### src/rtl/mux_rr_arbiter_pkg.sv
// mux_rr_arbiter_pkg
//   Shared types and helpers for the round-robin mux arbiter.
//   - state_t       : controller state (IDLE / GRANT), 1 bit
//   - sel_width(n)  : select width for n requesters, never below 1
//   - next_idx(i,n) : modulo-n increment without a divider
package mux_rr_arbiter_pkg;

    typedef enum logic {
        IDLE  = 1'b0,
        GRANT = 1'b1
    } state_t;

    function automatic int sel_width(input int n);
        return (n <= 2) ? 1 : $clog2(n);
    endfunction

    function automatic int next_idx(input int idx, input int n);
        return (idx >= n - 1) ? 0 : idx + 1;
    endfunction

endpackage

### src/rtl/mux_rr_arbiter_rr_pick.sv
// rr_pick
//   Combinational round-robin picker. Scans req starting at ptr and
//   wrapping modulo N; the first set bit wins.
//   Ports:
//     req  [N]  : request vector
//     ptr  [SW] : highest-priority index (always < N)
//     pick [SW] : winning index (0 when nothing is requested)
//     any       : at least one request present
module rr_pick
    import mux_rr_arbiter_pkg::*;
#(
    parameter  int N  = 2,
    localparam int SW = sel_width(N)
) (
    input  logic [N-1:0]  req,
    input  logic [SW-1:0] ptr,
    output logic [SW-1:0] pick,
    output logic          any
);

    logic [SW-1:0] cand [N];
    logic [N-1:0]  hit;

    genvar gi;
    generate
        for (gi = 0; gi < N; gi++) begin : g_cand
            // ptr + gi can reach 2N-2; one extra bit holds it, and a single
            // conditional subtract brings it back into 0..N-1.
            logic [SW:0] sum;
            assign sum       = {1'b0, ptr} + (SW+1)'(gi);
            assign cand[gi]  = (sum >= (SW+1)'(N)) ? SW'(sum - (SW+1)'(N)) : sum[SW-1:0];
            assign hit[gi]   = req[cand[gi]];
        end
    endgenerate

    // Walk offsets from the far end so the smallest offset is written last
    // and therefore wins.
    always_comb begin
        pick = '0;
        any  = 1'b0;
        for (int i = N - 1; i >= 0; i--) begin
            if (hit[i]) begin
                pick = cand[i];
                any  = 1'b1;
            end
        end
    end

endmodule

### src/rtl/mux_rr_arbiter.sv
// mux_rr_arbiter
//   Round-robin arbiter sharing one N:1 mux between N valid/ready
//   requesters and a single consumer.
//   Ports:
//     CLK, RST      : clock (rising edge), asynchronous active-high reset
//     I     [N*W]   : requester data, requester k at [k*W +: W]
//     VALID [N]     : per-requester valid
//     READY [N]     : per-requester accept, only the granted bit can be high
//     Y     [W]     : muxed data to the consumer
//     Y_VALID       : consumer valid
//     Y_READY       : consumer ready
//     LAST  [N]     : end-of-packet marker (only with MUX_RR_ARBITER_LOCK_EN)
//     S     [SW]    : registered grant index
//     BUSY          : high while a grant is held
//   Build option MUX_RR_ARBITER_LOCK_EN: the grant is only released on a
//   transfer with LAST[sel] set, so multi-beat packets are never interleaved.
module mux_rr_arbiter
    import mux_rr_arbiter_pkg::*;
#(
    parameter  int N  = 2,
    parameter  int W  = 1,
    localparam int SW = sel_width(N)
) (
    input  logic           CLK,
    input  logic           RST,
    input  logic [N*W-1:0] I,
    input  logic [N-1:0]   VALID,
    output logic [N-1:0]   READY,
    output logic [W-1:0]   Y,
    output logic           Y_VALID,
    input  logic           Y_READY,
`ifdef MUX_RR_ARBITER_LOCK_EN
    input  logic [N-1:0]   LAST,
`endif
    output logic [SW-1:0]  S,
    output logic           BUSY
);

    state_t        state_reg, state_next;
    logic [SW-1:0] sel_reg, sel_next;
    logic [SW-1:0] ptr_reg, ptr_next;

    logic [N-1:0]  sel_onehot;
    logic [N-1:0]  other_req;
    logic [N-1:0]  pick_req;
    logic [SW-1:0] pick_ptr;
    logic [SW-1:0] pick;
    logic          pick_any;
    logic [SW-1:0] ptr_after;
    logic [W-1:0]  data_sel;
    logic          valid_sel;
    logic          last_sel;
    logic          xfer;
    logic          release_grant;

    genvar gi;
    generate
        for (gi = 0; gi < N; gi++) begin : g_onehot
            assign sel_onehot[gi] = (sel_reg == SW'(gi));
        end
    endgenerate

    always_comb begin
        data_sel = '0;
        for (int k = 0; k < N; k++) begin
            if (sel_onehot[k]) begin
                data_sel = I[k*W +: W];
            end
        end
    end

    assign valid_sel = |(VALID & sel_onehot);
    assign xfer      = (state_reg == GRANT) && valid_sel && Y_READY;

`ifdef MUX_RR_ARBITER_LOCK_EN
    assign last_sel  = |(LAST & sel_onehot);
`else
    assign last_sel  = 1'b1;
`endif

    assign release_grant = xfer && last_sel;
    assign ptr_after     = SW'(next_idx(int'(sel_reg), N));

    // While granted, the picker already looks at the post-transfer pointer
    // with the current owner masked out, so a release can hand over in the
    // same edge. A sole requester is not masked and simply keeps the grant.
    assign other_req = VALID & ~sel_onehot;
    assign pick_req  = (state_reg == GRANT) ? ((other_req != '0) ? other_req : VALID) : VALID;
    assign pick_ptr  = (state_reg == GRANT) ? ptr_after : ptr_reg;

    rr_pick #(
        .N(N)
    ) u_pick (
        .req  (pick_req),
        .ptr  (pick_ptr),
        .pick (pick),
        .any  (pick_any)
    );

    // State register
    always_ff @(posedge CLK or posedge RST) begin
        if (RST) begin
            state_reg <= IDLE;
            sel_reg   <= '0;
            ptr_reg   <= '0;
        end else begin
            state_reg <= state_next;
            sel_reg   <= sel_next;
            ptr_reg   <= ptr_next;
        end
    end

    // Next-state logic
    always_comb begin
        state_next = state_reg;
        sel_next   = sel_reg;
        ptr_next   = ptr_reg;
        case (state_reg)
            IDLE: begin
                if (pick_any) begin
                    sel_next   = pick;
                    state_next = GRANT;
                end
            end
            GRANT: begin
                if (release_grant) begin
                    ptr_next = ptr_after;
                    if (pick_any) begin
                        sel_next = pick;
                    end else begin
                        state_next = IDLE;
                    end
                end
            end
            default: state_next = IDLE;
        endcase
    end

    // Output logic
    always_comb begin
        S       = sel_reg;
        Y       = '0;
        Y_VALID = 1'b0;
        READY   = '0;
        BUSY    = 1'b0;
        if (state_reg == GRANT) begin
            Y       = data_sel;
            Y_VALID = valid_sel;
            READY   = sel_onehot & {N{Y_READY}};
            BUSY    = 1'b1;
        end
    end

endmodule

### config.mk
export PLATFORM = asap7
export DESIGN_NAME = mux_rr_arbiter
export DESIGN_NICKNAME = d
export VERILOG_FILES = /design/src/rtl/mux_rr_arbiter_pkg.sv /design/src/rtl/mux_rr_arbiter_rr_pick.sv /design/src/rtl/mux_rr_arbiter.sv
export SDC_FILE = /design/constraint.sdc
export NUM_CORES = 1
export LEC_CHECK = 0
export BUFFER_PORTS_ARGS = -buffer_cell BUFx2_ASAP7_75t_R
export CAP_MARGIN = 20
export CORE_AREA = 0.5 0.5 4.6 4.8
export CORNER = WC
export CTS_BUF_LIST = BUFx2_ASAP7_75t_R
export DETAILED_ROUTE_END_ITERATION = 6
export DIE_AREA = 0 0 5.1 5.3
export GPL_ROUTABILITY_DRIVEN = 0
export PLACE_DENSITY = 0.49
export SLEW_MARGIN = 20
export SYNTH_ARGS = -nofsm -noshare
export SYNTH_HDL_FRONTEND = slang
export SYNTH_SLANG_ARGS = --single-unit
### constraint.sdc
# times in ps, capacitances in fF
create_clock -name CLK -period 340 [get_ports CLK]
set_clock_uncertainty 20 [all_clocks]
set_input_delay 34 -clock CLK [delete_from_list [all_inputs] [get_ports CLK]]
set_output_delay 34 -clock CLK [all_outputs]
set_load 0.5 [all_outputs]
==> results of run 1 <==
==> synthesized netlist by cell type <==
| master | number | share of area |
|---|---|---|
| OA21x2 | 1 | 0.030 |
| DFFASRHQNx1 | 3 | 0.34 |
| OR3x1 | 1 | 0.026 |
| AND4x1 | 1 | 0.030 |
| OAI22x1 | 1 | 0.043 |
| OR2x2 | 1 | 0.026 |
| OA31x2 | 1 | 0.065 |
| AND3x1 | 3 | 0.078 |
| INVx2 | 1 | 0.017 |
| TIEHIx1 | 1 | 0.013 |
| AO221x2 | 1 | 0.047 |
| AOI21x1 | 1 | 0.034 |
| AO21x1 | 2 | 0.052 |
| INVx3 | 1 | 0.022 |
| AND2x2 | 5 | 0.13 |
| INVx1 | 4 | 0.052 |
==> kinds of logic after synthesis <==
kind of cell,count (synthesis),synth area share
AO/OA/AOI/OAI,7,0.272
buffers and inverters,6,0.0905
flip-flops,3,0.336
other,1,0.0129
AND/OR/NAND/NOR,11,0.289
==> through the flow <==
| step | setup TNS [ps] | instances | setup slack, ps |
|---|---|---|---|
| 3_5_place_dp | 0 | 72 | 24.8 |
| 6_report | -23.5 | 79 | -11.9 |
| 4_1_cts | -27.5 | 79 | -13.8 |
| 2_1_floorplan | 0 | 30 | 57.9 |
| 5_1_grt | -44.5 | 79 | -22.7 |
| 3_3_place_gp | 0 | 72 | 20.5 |
==> how the worst max path moves through the flow <==
stage	from	to	slack, ps	depth (start not counted)
global placement	S	Y	21	4
floorplan	S	S	58	3
detailed placement	S	Y_VALID	25	4
global route	S	Y	-23	4
CTS	S	Y	-14	4
finish	S	Y	-12	4
==> power by group through the flow <==
stage | clock network [W] | logic (W) | registers, W
floorplan | 0 | 0.00000863 | 0.0000114
global route | 0.0000141 | 0.0000147 | 0.0000115
CTS | 0.0000137 | 0.0000141 | 0.0000113
finish | 0.0000134 | 0.0000140 | 0.0000113
global placement | 0 | 0.0000127 | 0.0000118
detailed placement | 0 | 0.0000127 | 0.0000116
==> metal layers <==
| layer | share of wire | global-route usage |
|---|---|---|
| M2 | 0.46 | 0.0945 |
| M3 | 0.38 | 0.0575 |
| M4 | 0.11 | 0.0142 |
| M5 | 0.027 | 0.0300 |
| M6 | 0 | 0 |
| M7 | 0 | 0 |
==> repair_timing <==
action,4_1_cts,5_1_grt
endpoints found under the hold margin,3,0
hold buffers,2,0
setup endpoints to repair,2,2
setup buffers,1,0
pin swaps,2,0
resized for setup,2,0
==> area by class of cell <==
class | count | share of cell area
well taps | 30 | 0.152
flip-flops and latches | 3 | 0.197
tie cells | 3 | 0.0228
clock buffers | 4 | 0.0506
repair buffers | 15 | 0.195
inverters | 6 | 0.0532
multi-input cells | 18 | 0.329
==> worst max-delay path: stages (launching register included) <==
cell	delay (ps)
DFFASRHQNx1	114
AND2x2	47
AO21x1	32
AND2x2	29
BUFx3	25
==> impl_metrics.env, run 1 <==
export IMPL_min_delay_start="VALID[0]"
export IMPL_final_cell_mix="BUFx2 (17), AND2x2 (5), INVx1 (4)"
export IMPL_clockPowerShare=0.347
export IMPL_maxCapViolations=0
export IMPL_die_x_um=5.10
export IMPL_slew_viol_final=0
export IMPL_vias=313
export IMPL_final_antenna_net_count=0
export IMPL_hp_class="in2reg"
export IMPL_max_slew_margin=0.760
export IMPL_pwr_share_seq=0.291
export IMPL_fmax_mhz=2840
export IMPL_core_area_um2=16.4
export IMPL_die_area_um2=27.0
export IMPL_numCtsBuffers=3
export IMPL_cts_tree="done"
export IMPL_vdd_drop_max_mv=1.38
export IMPL_yosysSeqAreaShare=0.336
export IMPL_viasPerCell=3.96
export IMPL_post_route_min_period_ps=352
export IMPL_start_util=0.206
export IMPL_end_kind="primary output"
export IMPL_drc=0
export IMPL_p_per_area_nw_per_um2=6710
export IMPL_root_buffer="BUFx2"
export IMPL_tightest_slew_ps=76.7
export IMPL_grt_pass1_wl_um=118
export IMPL_hold_end="state_reg"
export IMPL_register_area_um2=1.14
export IMPL_grt_max_degree=9
export IMPL_reg2reg_depth=4
export IMPL_fillers=75
export IMPL_boundaryPins=13
export IMPL_ys_warn_count=1
export IMPL_final_util=0.351
export IMPL_violations="negative setup slack"
export IMPL_io_buffer_count=12
export IMPL_r2r_end="S"
export IMPL_wl_m4_um=8
export IMPL_drive_gt1_frac=0.612
export IMPL_dp_hpwl_um=54
export IMPL_synthCells=28
export IMPL_leakage_nw=54.5
export IMPL_setup_slack_ps=-11.9
export IMPL_routed_wl_um=74
export IMPL_dpl_instance_area_um2=5.22
export IMPL_cts_num_sinks=3
export IMPL_hold_viol_final=0
export IMPL_syn_area_um2=3.38
export IMPL_grt_use_total=0.0388
export IMPL_power_switching_w=0.0000111
export IMPL_path_max_fanout=4
export IMPL_hold_depth=2
export IMPL_firstDrtPassIters=3
export IMPL_postSynthAreaPerCell_um2=0.121
export IMPL_switching_share=0.287
export IMPL_period_share=1.03
export IMPL_syn_to_final_growth_pct=70.2
export IMPL_gr_total_overflow=0
export IMPL_dieHeight_um=5.30
export IMPL_drt_iter0_drc=2
export IMPL_wl_m3_um=28
export IMPL_clock_tree_buffer_depth=2
export IMPL_status="finished with violations"
export IMPL_clkTransAtPathRegs_ps=15
export IMPL_reg2reg_slack_ps=28
export IMPL_hold_ws_ps=16.4
export IMPL_setup_viol=2
export IMPL_synth_cell_types=16
export IMPL_grt_pass1_vias=322
export IMPL_final_nets=57
export IMPL_r2r_start="S"
export IMPL_cp_arrival_ps=298
export IMPL_cp_required_ps=286
export IMPL_m2Wirelength_um=34
export IMPL_intPower_w=0.0000275
export IMPL_critPathKind="reg2out"
export IMPL_fin_area_um2=5.76
export IMPL_clk_latency_ps=50
export IMPL_post_drt_wl_per_cell_um=0.937
export IMPL_total_power_w=0.0000387
export IMPL_multi_input_area_um2=1.90
export IMPL_diodes=0
export IMPL_rsz0062_at_grt="true"
export IMPL_share_comb_of_total_power=0.362
export IMPL_ys_ff_latch=3
export IMPL_worst_setup_path_start_kind="register"
export IMPL_row_count=15
export IMPL_final_common_cell="BUFx2"
export IMPL_htreeDepth=1
(Power assumes the default switching activity.)
==> inputs of run 2 (changes only) <==
--- a/config.mk
+++ b/config.mk
@@ -13,7 +13,7 @@
 export DETAILED_ROUTE_END_ITERATION = 6
 export DIE_AREA = 0 0 5.1 5.3
 export GPL_ROUTABILITY_DRIVEN = 0
-export PLACE_DENSITY = 0.49
+export PLACE_DENSITY = 0.51
 export SLEW_MARGIN = 20
 export SYNTH_ARGS = -nofsm -noshare
 export SYNTH_HDL_FRONTEND = slang
==> constraint.sdc (replaced) <==
# times in ps, capacitances in fF
create_clock -name CLK -period 315 [get_ports CLK]
set_clock_uncertainty 20 [all_clocks]
set_input_delay 31.5 -clock CLK [delete_from_list [all_inputs] [get_ports CLK]]
set_output_delay 31.5 -clock CLK [all_outputs]
set_load 0.5 [all_outputs]
==> run 2 against run 1 <==
  * The flow still finishes with violations (negative setup slack)
  * Worst setup slack worse by 22 ps
  * Global-route usage is 0.063 points lower
  * Worst hold slack worse by 2.5 ps
  * Via count is 14% higher
  * Critical path depth is 1 higher
  * Clock power is 7% higher
  * Cell area is 9.9% higher
  * Sequential share of layout area is 1.8 points lower
  * Non-clock buffer count is 6 higher
  * Sequential power is 7% higher
  * First-iteration DRC count is 50% lower
  * Critical path type unchanged
==> impl_metrics.env, run 2 (synthesis gave the netlist of run 1 again) <==
export IMPL_status="finished with violations"
export IMPL_violations="negative setup slack"
export IMPL_maxCapViolations=0
export IMPL_setup_slack_ps=-33.7
export IMPL_tightest_slew_ps=70.6
export IMPL_reg2reg_depth=6
export IMPL_total_power_w=0.0000457
export IMPL_grt_use_total=0.0381
export IMPL_path_max_fanout=5
export IMPL_final_common_cell="BUFx2"
export IMPL_min_delay_start="VALID[0]"
export IMPL_rsz0062_at_grt="true"
export IMPL_hold_end="state_reg"
export IMPL_post_route_min_period_ps=349
export IMPL_layout_cells_non_filler=85
export IMPL_final_util=0.386
export IMPL_cp_required_ps=264
export IMPL_start_util=0.206
export IMPL_hp_class="in2reg"
export IMPL_root_buffer="BUFx2"
export IMPL_grt_max_degree=9
export IMPL_clk_latency_ps=50
export IMPL_final_cell_mix="BUFx2 (19), AND2x2 (5), BUFx3 (5), INVx1 (4)"
export IMPL_routed_wl_um=77
export IMPL_dp_hpwl_um=53.8
export IMPL_cp_arrival_ps=297
export IMPL_vdd_drop_max_mv=0.909
export IMPL_reg2reg_slack_ps=-24
export IMPL_diodes=0
export IMPL_critPathKind="reg2out"
export IMPL_firstDrtPassIters=2
export IMPL_fmax_mhz=2870
export IMPL_grt_pass1_wl_um=119
export IMPL_drive_gt1_frac=0.655
export IMPL_fillers=98
export IMPL_hold_viol_final=0
export IMPL_row_count=15
export IMPL_r2r_start="S"
export IMPL_grt_pass1_vias=336
export IMPL_dieHeight_um=5.30
export IMPL_drc=0
export IMPL_final_nets=63
export IMPL_setup_viol=5
export IMPL_period_share=1.11
export IMPL_dp_cells=72
export IMPL_final_antenna_net_count=0
export IMPL_syn_to_final_growth_pct=87.0
export IMPL_slew_viol_final=0
export IMPL_end_kind="primary output"
export IMPL_hold_depth=2
export IMPL_max_slew_margin=0.779
export IMPL_htreeDepth=1
export IMPL_clock_tree_buffer_depth=2
export IMPL_io_buffer_count=12
export IMPL_worst_setup_path_start_kind="register"
export IMPL_p_per_area_nw_per_um2=7220
export IMPL_leakage_nw=65.8
export IMPL_post_drt_wl_per_cell_um=0.906
export IMPL_numCtsBuffers=3
export IMPL_viasPerCell=4.20
export IMPL_r2r_end="S"
export IMPL_drt_iter0_drc=1
export IMPL_vias=357
export IMPL_die_x_um=5.10
export IMPL_cts_num_sinks=3
export IMPL_boundaryPins=13
export IMPL_clkTransAtPathRegs_ps=14
export IMPL_die_area_um2=27.0
export IMPL_core_area_um2=16.4
export IMPL_gr_total_overflow=0
export IMPL_cts_tree="done"
## run 2: cell types whose count changed in the layout (fill, tap and decap cells not counted)
cell    before  now
BUFx2       17   19
INVx4        0    1
BUFx6f       0    1
BUFx3        2    5
INVx3        1    0
## run 2: cell type report
class / count / area, µm² / area share
Clock buffer: 4 / 0.292 / 0.0461
Tap cell: 30 / 0.875 / 0.138
Inverter: 6 / 0.321 / 0.0507
Timing Repair Buffer: 21 / 1.68 / 0.265
Multi-Input combinational cell: 18 / 1.90 / 0.300
Tie cell: 3 / 0.131 / 0.0207
Sequential cell: 3 / 1.14 / 0.180
## run 2: repair_timing
| action | CTS | global route |
|---|---|---|
| endpoints found under the setup margin | 4 | 5 |
| hold buffers | 2 | 0 |
| resized for setup | 2 | 4 |
| hold endpoints to repair | 3 | 0 |
| setup buffers | 4 | 3 |
| pin swaps | 2 | 1 |
## run 2: critical path, cell delays in order (launching register included)
cell,delay [ps]
DFFASRHQNx1,110
BUFx3,46
INVx4,14
AO21x1,26
AND2x2,28
BUFx3,23
## run 2: worst max path at each step
stage | end | from | slack, ps | cells past startpoint
finish | Y | S | -34 | 5
global route | Y | S | -45 | 5
CTS | Y | S | -39 | 4
detailed placement | Y | S | 2 | 4
global placement | Y | S | 0.7 | 4
floorplan | S | S | 33 | 3
## run 2: stage by stage
step	setup slack (ps)	hold slack (ps)	instance area, µm²	setup TNS, ps
floorplan	32.9	-5.79	3.47	0
global placement	0.653	22.3	5.22	0
detailed placement	1.98	22.1	5.22	0
CTS	-39.1	13.6	5.98	-79.6
global route	-44.7	13.0	6.33	-179
finish	-33.7	14.0	6.33	-134
## run 2: where the power goes
group	switching [W]	total (W)	internal [W]
Sequential	0.00000172	0.0000121	0.0000103
Clock	0.00000441	0.0000143	0.00000984
Combinational	0.00000666	0.0000194	0.0000127
Total	0.0000128	0.0000457	0.0000328
## run 2: per-layer routing
layer  wire length (µm)  vias up  global-route usage
M7                    0        -                   0
M6                    0        0                   0
M5                    7        0              0.0233
M4                    5       12              0.0283
M3                   34       19              0.0624
M2                   30      182              0.0778
M1                    -      144                   -
==> inputs of run 3 (changes only) <==
--- a/config.mk
+++ b/config.mk
@@ -13,7 +13,7 @@
 export DETAILED_ROUTE_END_ITERATION = 6
 export DIE_AREA = 0 0 5.1 5.3
 export GPL_ROUTABILITY_DRIVEN = 0
-export PLACE_DENSITY = 0.51
+export PLACE_DENSITY = 0.52
 export SLEW_MARGIN = 20
 export SYNTH_ARGS = -nofsm -noshare
 export SYNTH_HDL_FRONTEND = slang
==> run 3 against run 2 <==
  * Critical path type unchanged
  * Via count is 0.56% higher
  * Sequential power hardly changed
  * Clock-buffer cell count stayed put
  * Clock power is 3% higher
  * Worst setup slack better by 14 ps
  * Routed wire length is 1.3% higher
  * Core utilization is 1.9 points lower
  * Sequential share of layout area is 0.91 points higher
  * Combinational power is 12% lower
  * Critical path depth stayed put
  * Sequential cell count stayed put
  * The run still ends with negative setup slack unresolved
==> impl_metrics.env, run 3 (synthesis gave the netlist of run 1 again) <==
export IMPL_status="finished with violations"
export IMPL_violations="negative setup slack"
export IMPL_post_route_min_period_ps=335
export IMPL_viasPerCell=4.38
export IMPL_vdd_drop_max_mv=2.06
export IMPL_final_util=0.367
export IMPL_setup_slack_ps=-19.5
export IMPL_firstDrtPassIters=2
export IMPL_root_buffer="BUFx2"
export IMPL_hold_end="state_reg"
export IMPL_total_power_w=0.0000435
export IMPL_cp_required_ps=264
export IMPL_cpPeakStageDelay_ps=98
export IMPL_reg2reg_slack_ps=-4
export IMPL_hp_class="in2reg"
export IMPL_cts_num_sinks=3
export IMPL_diodes=0
export IMPL_clock_tree_buffer_depth=2
export IMPL_final_nets=60
export IMPL_p_per_area_nw_per_um2=7230
export IMPL_htreeDepth=1
export IMPL_worst_setup_path_start_kind="register"
export IMPL_boundaryPins=13
export IMPL_clk_latency_ps=51
export IMPL_start_util=0.206
export IMPL_leakage_nw=60.5
export IMPL_core_area_um2=16.4
export IMPL_vias=359
export IMPL_cp_arrival_ps=283
export IMPL_hold_viol_final=0
export IMPL_cp_common_cell="BUFx3"
export IMPL_drc=0
export IMPL_final_cell_mix="BUFx2 (18), AND2x2 (5), INVx1 (4), BUFx3 (4)"
export IMPL_grt_max_degree=9
export IMPL_setup_viol=5
export IMPL_final_common_cell="BUFx2"
export IMPL_crit_path_cell_trace="BUFx3 -> INVx4 -> AO21x1 -> AND2x2 -> BUFx3"
export IMPL_fin_area_um2=6.02
export IMPL_critical_path_slowest_cell="DFFASRHQNx1"
export IMPL_period_share=1.06
export IMPL_row_count=15
export IMPL_die_area_um2=27.0
export IMPL_end_kind="primary output"
export IMPL_r2r_start="S"
export IMPL_die_x_um=5.10
export IMPL_cp_num_buf_inv=3
export IMPL_maxCapViolations=0
export IMPL_grt_pass1_vias=331
export IMPL_syn_to_final_growth_pct=78.0
export IMPL_grt_pass1_wl_um=125
export IMPL_m3_usage=0.0698
export IMPL_use_m4=0.0142
export IMPL_hold_depth=2
export IMPL_fin_setup_tns_ps=-60.9
export IMPL_grt_busiest_layer="M2"
export IMPL_numCtsBuffers=3
export IMPL_reg2reg_depth=5
export IMPL_slew_viol_final=0
export IMPL_post_drt_wl_per_cell_um=0.951
export IMPL_dp_hpwl_um=56.6
export IMPL_tightest_slew_ps=55.5
export IMPL_rsz0062_at_grt="true"
export IMPL_drive_gt1_frac=0.635
export IMPL_clkTransAtPathRegs_ps=16
export IMPL_path_max_fanout=5
export IMPL_grt_use_m2=0.0731
export IMPL_drt_iter0_drc=3
export IMPL_fmax_mhz=2990
export IMPL_crit_family="flip-flops"
export IMPL_r2r_end="S"
export IMPL_routed_wl_um=78
export IMPL_dieHeight_um=5.30
export IMPL_cts_tree="done"
export IMPL_dpl_instance_area_um2=5.29
export IMPL_max_slew_margin=0.827
export IMPL_place_ws_ps=6.84
export IMPL_grt_use_total=0.0429
export IMPL_gr_total_overflow=0
export IMPL_io_buffer_count=12
export IMPL_final_antenna_net_count=0
export IMPL_critPathKind="reg2out"
export IMPL_min_delay_start="VALID[0]"
## run 3: changes by cell type in the layout (fill, tap and decap cells not counted)
cell and delta:
BUFx2 -1, BUFx3 -1, BUFx6f -1
## run 3: final cells by class
type                       count  area (µm²)
clock buffer                   4       0.292
fill                          98        10.4
inverter                       6       0.321
multi-input combinational     18        1.90
sequential                     3        1.14
tap                           30       0.875
tie                            3       0.131
timing repair buffer          18        1.37
## run 3: repair_timing
action | CTS | global route
hold buffers | 2 | 0
pin swaps | 2 | 1
endpoints found under the hold margin | 3 | 0
setup endpoints to repair | 4 | 5
gates resized for setup | 2 | 2
setup buffers | 2 | 1
## run 3: how the worst max path moves through the flow
stage / from / to / slack (ps) / depth (start not counted)
2_1_floorplan: S / S / 33 / 3
6_report: S / Y_VALID / -20 / 5
3_5_place_dp: S / S / 7 / 4
4_1_cts: S / Y_VALID / -33 / 4
5_1_grt: S / Y_VALID / -33 / 5
3_3_place_gp: S / S / 8 / 4
## run 3: worst reg2reg max path: stages, from the launching register on
cell	delay, ps
DFFASRHQNx1	91
BUFx3	40
BUFx2	34
AND4x1	43
OA21x2	31
AO221x2	29
## run 3: per-stage QoR
step,cells,hold WS (ps)
floorplan,30,-5.79
global placement,73,22.8
detailed placement,73,22.5
CTS,81,12.5
global route,82,11.6
finish,82,13.4
## run 3: metal layers
metal,routed length (µm),vias up,share of wire
M1,-,138,-
M5,11,0,0.14
M6,0,0,0
M7,0,-,0
M3,35,20,0.45
M2,26,186,0.33
M4,4,15,0.051
## run 3: power by group
| part | switching, W | leakage [nW] | internal, W |
|---|---|---|---|
| sequential | 0.00000144 | 8.33 | 0.0000103 |
| clock | 0.00000483 | 3.77 | 0.00000985 |
| combinational | 0.00000635 | 48.4 | 0.0000107 |
